## src/rtl/ctrl_pkg.sv

```systemverilog
// Shared ISA constants and control-word type for the 8-bit processor decoder.
package ctrl_pkg;

    localparam logic [3:0] OP_ST  = 4'b0000;
    localparam logic [3:0] OP_LDI = 4'b0001;
    localparam logic [3:0] OP_LD  = 4'b0010;
    localparam logic [3:0] OP_JE  = 4'b0011;
    localparam logic [3:0] OP_JMP = 4'b0100;
    localparam logic [3:0] OP_JNE = 4'b0101;
    localparam logic [3:0] OP_JC  = 4'b0110;
    localparam logic [3:0] OP_ADD = 4'b1000;
    localparam logic [3:0] OP_SUB = 4'b1001;
    localparam logic [3:0] OP_INC = 4'b1010;
    localparam logic [3:0] OP_DEC = 4'b1011;
    localparam logic [3:0] OP_NOP = 4'b1111;

    localparam logic [2:0] ALU_ADD = 3'b000;
    localparam logic [2:0] ALU_SUB = 3'b001;
    localparam logic [2:0] ALU_INC = 3'b010;
    localparam logic [2:0] ALU_DEC = 3'b011;

    typedef struct packed {
        logic [2:0] alu_op;
        logic       en_jmp;
        logic       we_mem;
        logic       ld_mem;
        logic       we_reg;
        logic       en_immediate;
    } ctrl_t;

endpackage

```

## src/rtl/controller_branch_eval.sv

```systemverilog
// Raw jump condition from opcode and ALU flags; zero for every non-branch opcode.
module controller_branch_eval
    import ctrl_pkg::*;
(
    input  logic [3:0] opcode,
    input  logic       flag_carry,
    input  logic       flag_zero,
    output logic       jmp_cond
);

    always_comb begin
        jmp_cond = 1'b0;
        case (opcode)
            OP_JE:   jmp_cond = flag_zero;
            OP_JMP:  jmp_cond = 1'b1;
            OP_JNE:  jmp_cond = ~flag_zero;
            OP_JC:   jmp_cond = flag_carry;
            default: jmp_cond = 1'b0;
        endcase
    end

endmodule

```

## src/rtl/cpu_controller.sv

```systemverilog
// Combinational opcode decoder; all strobes gated by a run register cleared on reset.
module cpu_controller
    import ctrl_pkg::*;
(
    input  logic       clk_i,
    input  logic       rst_i,
    input  logic [3:0] opcode_i,
    input  logic       flag_carry,
    input  logic       flag_zero,
    output logic [2:0] alu_op_o,
    output logic       en_jmp_o,
    output logic       we_mem_o,
    output logic       ld_mem_o,
    output logic       we_reg_o,
    output logic       en_immediate_o
);

    logic  run_d;
    logic  run_q;
    logic  jmp_cond;
    ctrl_t dec;
    ctrl_t gated;

    controller_branch_eval u_branch_eval (
        .opcode     (opcode_i),
        .flag_carry (flag_carry),
        .flag_zero  (flag_zero),
        .jmp_cond   (jmp_cond)
    );

    always_comb begin
        dec        = '0;
        dec.en_jmp = jmp_cond;
        case (opcode_i)
            OP_ST:  dec.we_mem = 1'b1;
            OP_LDI: begin
                dec.we_reg       = 1'b1;
                dec.en_immediate = 1'b1;
            end
            OP_LD: begin
                dec.ld_mem = 1'b1;
                dec.we_reg = 1'b1;
            end
            OP_ADD: begin
                dec.alu_op = ALU_ADD;
                dec.we_reg = 1'b1;
            end
            OP_SUB: begin
                dec.alu_op = ALU_SUB;
                dec.we_reg = 1'b1;
            end
            OP_INC: begin
                dec.alu_op = ALU_INC;
                dec.we_reg = 1'b1;
            end
            OP_DEC: begin
                dec.alu_op = ALU_DEC;
                dec.we_reg = 1'b1;
            end
            // Jumps, NOP and unassigned opcodes leave only the branch-eval result.
            default: ;
        endcase
    end

    always_comb begin
        run_d = 1'b1;
    end

    always_ff @(posedge clk_i) begin
        if (rst_i) run_q <= 1'b0;
        else       run_q <= run_d;
    end

    always_comb begin
        gated = run_q ? dec : '0;
    end

    assign alu_op_o       = gated.alu_op;
    assign en_jmp_o       = gated.en_jmp;
    assign we_mem_o       = gated.we_mem;
    assign ld_mem_o       = gated.ld_mem;
    assign we_reg_o       = gated.we_reg;
    assign en_immediate_o = gated.en_immediate;

endmodule

```

## config.mk

```make
export PLATFORM = ihp-sg13g2
export DESIGN_NAME = cpu_controller
export DESIGN_NICKNAME = d
export VERILOG_FILES = /design/src/rtl/ctrl_pkg.sv /design/src/rtl/controller_branch_eval.sv /design/src/rtl/cpu_controller.sv
export SDC_FILE = /design/constraint.sdc
export NUM_CORES = 1
export LEC_CHECK = 0
export BUFFER_PORTS_ARGS = -buffer_cell sg13g2_buf_2
export CORE_AREA = 18 18 81 84
export DETAILED_ROUTE_END_ITERATION = 10
export DIE_AREA = 0 0 99 102
export GPL_TIMING_DRIVEN = 0
export PLACE_DENSITY = 0.3
export SETUP_SLACK_MARGIN = 0.5
export SYNTH_ARGS = -nofsm -noshare
export SYNTH_HDL_FRONTEND = slang
export SYNTH_SLANG_ARGS = --single-unit
```

## constraint.sdc

```tcl
create_clock -name clk_i -period 0.8 [get_ports clk_i]
set_input_delay 0.08 -clock clk_i [delete_from_list [all_inputs] [get_ports clk_i]]
set_output_delay 0.08 -clock clk_i [all_outputs]
set_load 0.01 [all_outputs]
```

Word level (Yosys, flattened, before mapping)

Cells that the tools add are included.

Register bits: 1
Bits of input ports: 8
Word-level logic and storage cells: 22

Equality and inequality tests: 10
Multiplexer cells: 8
Bitwise operators: 1
Reduce and logical (&&, ||, !) cells: 2

Operators by type and width:

| cell                                                            | count |
|---|---|
| 4-bit == test, second input constant                            | 4 |
| 4-bit by 3-bit == test with 1-bit output, second input constant | 3 |
| 4-bit by 2-bit == test with 1-bit output, second input constant | 2 |
| 8-bit 2-to-1 mux                                                | 1 |
| 2-bit case mux with 3 select lines                              | 1 |
| 6-bit OR reduction                                              | 1 |
| 1-bit 2-to-1 mux                                                | 5 |
| 4-bit by 1-bit == test with 1-bit output, second input constant | 1 |
| 4-bit zero test                                                 | 1 |
| 1-bit case mux with 4 select lines                              | 1 |
| 1-bit inverter                                                  | 1 |

Logic depth before layout (Yosys ltp)

Gate-level depths: netlist of run 1.

Word-level depth: 4
Depth in mapped cells: 3

Hierarchy

A second synthesis of run 1 with hierarchy kept.

Cells, all modules: 24
Area, all modules: 284.8 µm²

By module, submodules not included:

| module                 | instances | cells each | area each (µm²) |
|---|---|---|---|
| cpu_controller         | 1         | 17         | 223.2 |
| controller_branch_eval | 1         | 7          | 61.7 |

Worst setup path before layout of run 1

No wires, ideal clock.

Path kind: reg2out
From: register run_q
To: output port en_immediate_o
Data arrival time: 469 ps
Slack: 251 ps
Cell stages (with the launch flop): 3
Cell sequence: dfrbpq_1 -> nor2b_2 -> and4_1

Word-level cells in the longest chain between the ends: 1

Ends and longest elaborated chain:

| element                  | line                 | text |
|---|---|---|
| start: declaration       | cpu_controller.sv:19 | `logic run_q;` |
| start signal: assignment | cpu_controller.sv:71 | `else run_q <= run_d;` |
| 8-bit 2-to-1 mux         | cpu_controller.sv:75 | `gated = run_q ? dec : '0;` |
| end: declaration         | cpu_controller.sv:15 | `output logic en_immediate_o` |

No other way between the ends.

Final worst setup path of run 1

From: register run_q
To: output port en_jmp_o

Word-level cells in the longest chain between the ends: 1

Ends and longest elaborated chain:

| element          | line                 | text |
|---|---|---|
| 8-bit 2-to-1 mux | cpu_controller.sv:75 |  |
| end: declaration | cpu_controller.sv:11 | `output logic en_jmp_o,` |

No other way between the ends.

==> results of run 1 <==
==> cell type report <==
class                           instances  area [um2]
Fill cell                             312        3525
Multi-Input combinational cell         16       201.4
Timing Repair Buffer                   17       183.3
Sequential cell                         1       50.80
Inverter                                4       27.22
Tie cell                                2       14.52
Buffer                                  1       7.258
==> routing by layer <==
layer	wire [um]	GRT usage, %
Metal5	0	0
Metal4	0	0
Metal3	564	2.601
Metal2	374	2.210
==> critical path, stage by stage, from the launching register on <==
cell	delay, ns
dfrbpq_2	0.18
buf_1	0.07
buf_1	0.06
nand2_1	0.06
a21oi_2	0.07
buf_2	0.09
==> cells by family (layout without fill, tap and decap cells) <==
logic type | after synthesis | count (layout) | share of synthesized area, %
simple gates | 12 | 12 | 47.92
compound gates | 3 | 3 | 11.10
xor+xnor | 1 | 1 | 5.556
buf+inv | 5 | 22 | 11.11
flops | 1 | 1 | 18.75
other cells | 2 | 2 | 5.556
==> path summary, 6_finish.rpt <==
| kind | startpoint | end | slack [ns] | cells past startpoint |
|---|---|---|---|---|
| worst max-delay path | run_q | en_jmp_o | 0.20 | 5 |
| worst min-delay path | rst_i | run_q | 0.19 | 2 |
==> stage by stage <==
stage                     cells  hold slack, ns  worst slack, ns  power (mW)  util, %
after global routing         41          0.2039           0.1486      0.1480    12.08
final                        41          0.1895           0.2015      0.1400    12.08
after CTS                    40          0.1905           0.1930      0.1393    11.90
after global placement       38          0.1894           0.1721      0.1280    10.54
after floorplan              24          0.1308           0.2904     0.09677        -
after detailed placement     38          0.1903           0.1766      0.1280    10.54
==> power by group through the flow <==
| stage | Combinational, mW | Sequential, mW | Clock (mW) |
|---|---|---|---|
| 2_1_floorplan | 0.0256 | 0.0712 | 0 |
| 3_3_place_gp | 0.0564 | 0.0715 | 0 |
| 3_5_place_dp | 0.0565 | 0.0716 | 0 |
| 4_1_cts | 0.0678 | 0.0715 | 0 |
| 5_1_grt | 0.0764 | 0.0715 | 0 |
==> cells in the final DEF (no fill, tap or decap) <==
cell	synthesis	routed
a21oi_2	0	2
a22oi_1	1	1
and3_1	1	1
and4_1	1	1
buf_1	1	4
buf_2	0	11
buf_4	0	1
buf_8	0	2
dfrbpq_2	0	1
inv_1	4	3
inv_4	0	1
nand2_1	1	1
nand2_2	1	1
nand2b_1	1	1
nand4_1	1	1
nor2_1	1	1
nor2b_1	1	1
nor2b_2	1	1
nor3_1	1	1
nor4_2	0	2
tiehi	1	1
tielo	1	1
xnor2_1	1	1
==> what timing repair did <==
item | CTS | global route
resized for setup | 6 | 0
endpoints found under the setup margin | 7 | 7
setup buffers | 2 | 1
pin swaps | 4 | 1
==> metrics.cfg, run 1 <==
[hold_path]
hold_class = in2reg

[floorplanning]
io_pins = 16
die_h_um = 102
dieArea_mm2 = 0.01010
initial_utilization_pct = 6.516
coreArea_mm2 = 0.004010
taps = 0
rows = 17
die_w_um = 99

[synthesis]
ys_ff_latch = 1
ys_types = 19
syn_area_um2 = 261.3
post-synth-top-area-fraction_pct = 18.75
synth.area.top_cells = dfrbpq_1, inv_1, nor4_1, a21oi_1, and4_1
synth_area_leader_cell = dfrbpq_1
ys_warn_count = 1
ys_seq_area_share_pct = 18.75
avgSynthCellArea_um2 = 10.89
synth.net_count = 32
synth_cells = 24
yosys.cell_count.top_type = inv_1
synth_flop_cell = dfrbpq_1
synth_common_cells = inv_1, a21oi_1, nor4_1

[route]
route.antenna.remaining_nets = 0
routedWlPerCell_um = 22.88
drt_iter0_markers = 5
drcViolationCount = 0
drt_pre_antenna_iters = 2
route.vias.total = 202
wirelength_um = 938
vias_per_cell = 4.927

[grt]
antenna_found_initial = 0
grt_pass1_vias = 233
grt-ovfl-total = 0
grt_max_degree = 8
grt_pass1_wl_mm = 1.425
track_usage_pct = 1.220

[worst_setup_path]
arrival_ns = 0.52
criticalPathCategory = reg2out
crit_fanout = 3
crit_path_start_kind = register
end_kind = primary output
required_ns = 0.72

[sta]
tightest_slew_ns = 0.1095
period_minus_slack_ns = 0.5985
fmax_ghz = 1.671
setup_viol = 0
finalHoldViolCount = 0
slew_viol_final = 0
drv_fanout = 0
rsz0062_at_grt = true
maxSlewHeadroom_pct = 95.63
finalSetupTns_ns = 0
finalCritPeriodShare_pct = 74.82

[cells_and_area]
largestRegisters = run_q (1)
largest_reg_flops = 1
synthToLayoutAreaGrowth_pct = 85.42
stdcell_area_um2 = 484.4
antenna-diode-count = 0
drive_gt1_share_pct = 53.66
top_register = run_q
nets = 51

[placed_design]
io_buffer_count = 14
dp.final_hpwl_um = 823.7
gp_congestion = 0.4706
dpl_cell_area_um2 = 422.8

[power_and_ir_drop]
sequentialPower_mw = 0.0714
ir_drop_mv = 0.7345
combPwrFrac_pct = 48.9
p_leak_nw = 221.1
switchingPower_mw = 0.03363
swShare_pct = 24.02
power_leader = sequential cells
comb-power_mw = 0.0684
power.density_mw_per_mm2 = 289.0
p_int_mw = 0.1061
seqPwrFrac_pct = 51.0

[clock_tree]
clkTransAtPathRegs_ns = 0
postCtsHoldBufs = 0

[job]
drv_cap = 0

[status]
outcome = complete, no violations

(Power assumes the default switching activity.)
==> run 2: changes to the inputs <==
Settings changed: ABC_AREA from default to 1, PLACE_DENSITY 0.3 to 0.31.
==> run 2 against run 1 <==
Against the previous run: critical path depth down 1; synthesized cell count rose by 13%; synthesized area up 7.6%; sequential share of layout area is 0.60 points lower; total power rose by 0.14%; global-route usage is essentially flat; first-iteration DRC count grew 60%; largest power group is now combinational logic.
==> metrics.cfg, run 2 <==
[status]
outcome = complete, no violations

[worst_setup_path]
crit_path_start_kind = register
critical_path.cell_chain = nor2b_2 -> nand2_2 -> nor3_2 -> buf_2
arrival_ns = 0.56
cpMaxStageDelayCell = dfrbpq_1
crit_fanout = 3
criticalPathCategory = reg2out
cp-startpoint = run_q
end_kind = primary output
required_ns = 0.72
slowest_delay_ns = 0.16

[sta]
finalCritPeriodShare_pct = 79.58
slew_viol_final = 0
finalHoldViolCount = 0
finalSetupTns_ns = 0
drv_fanout = 0
period_minus_slack_ns = 0.6366
maxSlewHeadroom_pct = 96.40
setup_viol = 0
rsz0062_at_grt = true
fmax_ghz = 1.571
tightest_slew_ns = 0.09014

[synthesis]
ys_warn_count = 1
ys_ff_latch = 1
ys_seq_area_share_pct = 17.42
ys_types = 15
synth_cells = 27
post-synth-top-area-fraction_pct = 17.42
synth_flop_cell = dfrbpq_1
avgSynthCellArea_um2 = 10.42
synth.area.top_cells = dfrbpq_1, nor3_2, inv_1, nand2_1, a21oi_1
synth_area_leader_cell = dfrbpq_1
yosys.cell_count.top_type = inv_1
syn_area_um2 = 281.2
synth.net_count = 35
synth_common_cells = inv_1, nand2_1, nor3_2

[cells_and_area]
post-route-util_pct = 12.35
largestRegisters = run_q (1)
synthToLayoutAreaGrowth_pct = 76.13
antenna-diode-count = 0
nFillCells = 321
nets = 53
stdcell_area_um2 = 495.3
instances_no_fill = 43
drive_gt1_share_pct = 62.79
final_common_cell = buf_2
final_cell_mix = buf_2, nor3_2, inv_1, nand2_2, buf_1
top_register = run_q
largest_reg_flops = 1

[placed_design]
gp_congestion = 0.4711
dp.final_hpwl_um = 814.6
dp_cells = 41
dpl_cell_area_um2 = 431.8
io_buffer_count = 14

[route]
drt_iter0_markers = 8
route.vias.total = 185
wirelength_um = 917
vias_per_cell = 4.302
routedWlPerCell_um = 21.33
route.antenna.remaining_nets = 0
drt_pre_antenna_iters = 2
drcViolationCount = 0

[floorplanning]
initial_utilization_pct = 7.014
io_pins = 16
die_w_um = 99
rows = 17
dieArea_mm2 = 0.01010
taps = 0
die_h_um = 102
coreArea_mm2 = 0.004010

[job]
drv_cap = 0

[hold_path]
worstHoldStart = rst_i
hold_class = in2reg

[grt]
grt_max_degree = 8
grt_pass1_vias = 200
track_usage_pct = 1.210
grt_pass1_wl_mm = 1.389
grt-ovfl-total = 0
antenna_found_initial = 0

[power_and_ir_drop]
combPwrFrac_pct = 50.3
power.density_mw_per_mm2 = 283.0
seqPwrFrac_pct = 49.6
swShare_pct = 25.68
ir_drop_mv = 2.393
comb-power_mw = 0.0704
p_int_mw = 0.1040
p_leak_nw = 218.2
sequentialPower_mw = 0.0695
power_leader = combinational logic
switchingPower_mw = 0.03600

[clock_tree]
clkTransAtPathRegs_ns = 0

-- run 2: cell types whose count changed in the layout (fill, tap and decap cells not counted), sizes merged, moves of 2 or more --
cell / change
nor3: +4
inv: +2
nand2: +2
nor4: -2
-- run 2: area by class of cell --
cell class                      count  area, um2  area share [%]
Multi-Input combinational cell     17      208.7           42.12
Timing Repair Buffer               16      176.0           35.53
Sequential cell                     1      48.99           9.890
Inverter                            6      39.92           8.059
Tie cell                            2      14.52           2.930
Buffer                              1      7.258           1.465
-- run 2: critical path: cells and delay by family, from the launching register on --
family | cells | cell delay [ns]
flip-flops | 1 | 0.16
buffers and inverters | 1 | 0.09
AND/OR/NAND/NOR | 3 | 0.30
-- run 2: cells by family (layout without fill, tap and decap cells) --
group                  count (synthesis)  count (layout)  share of synthesized area [%]
AO/OA/AOI/OAI                          3               3                          9.677
XOR/XNOR                               1               1                          5.161
buffers and inverters                  7              23                          14.19
flip-flops                             1               1                          17.42
other                                  2               2                          5.161
AND/OR/NAND/NOR                       13              13                          48.39
-- run 2: layer usage --
layer	GRT usage (%)	vias up	wire, um
Metal1	-	112	-
Metal2	3.150	73	504
Metal3	1.821	0	413
Metal4	0	0	0
Metal5	0	-	0
-- run 2: power groups by stage --
| stage | Combinational, mW | Clock (mW) | Sequential (mW) |
|---|---|---|---|
| 3_5_place_dp | 0.0578 | 0 | 0.0697 |
| 2_1_floorplan | 0.0284 | 0 | 0.0695 |
| 3_3_place_gp | 0.0575 | 0 | 0.0697 |
| 5_1_grt | 0.0779 | 0 | 0.0697 |
| 4_1_cts | 0.0714 | 0 | 0.0696 |
-- run 2: what timing repair did --
item	in CTS	in global routing
setup buffers	2	0
resized for setup	9	0
pin swaps	4	1
hold buffers	0	0
setup endpoints to repair	7	7
-- run 2: final timing paths --
check / to / slack (ns) / cells after the start
worst max-delay path: we_mem_o / 0.16 / 4
worst min-delay path: run_q / 0.19 / 2
-- run 2: stage by stage --
stage               hold slack [ns]  worst slack [ns]  power, mW
floorplan                    0.1308            0.2731    0.09789
global placement             0.1882            0.1537     0.1272
detailed placement           0.1898            0.1610     0.1275
CTS                          0.1900            0.1666     0.1410
global route                 0.1985            0.1087     0.1477
finish                       0.1890            0.1634     0.1402
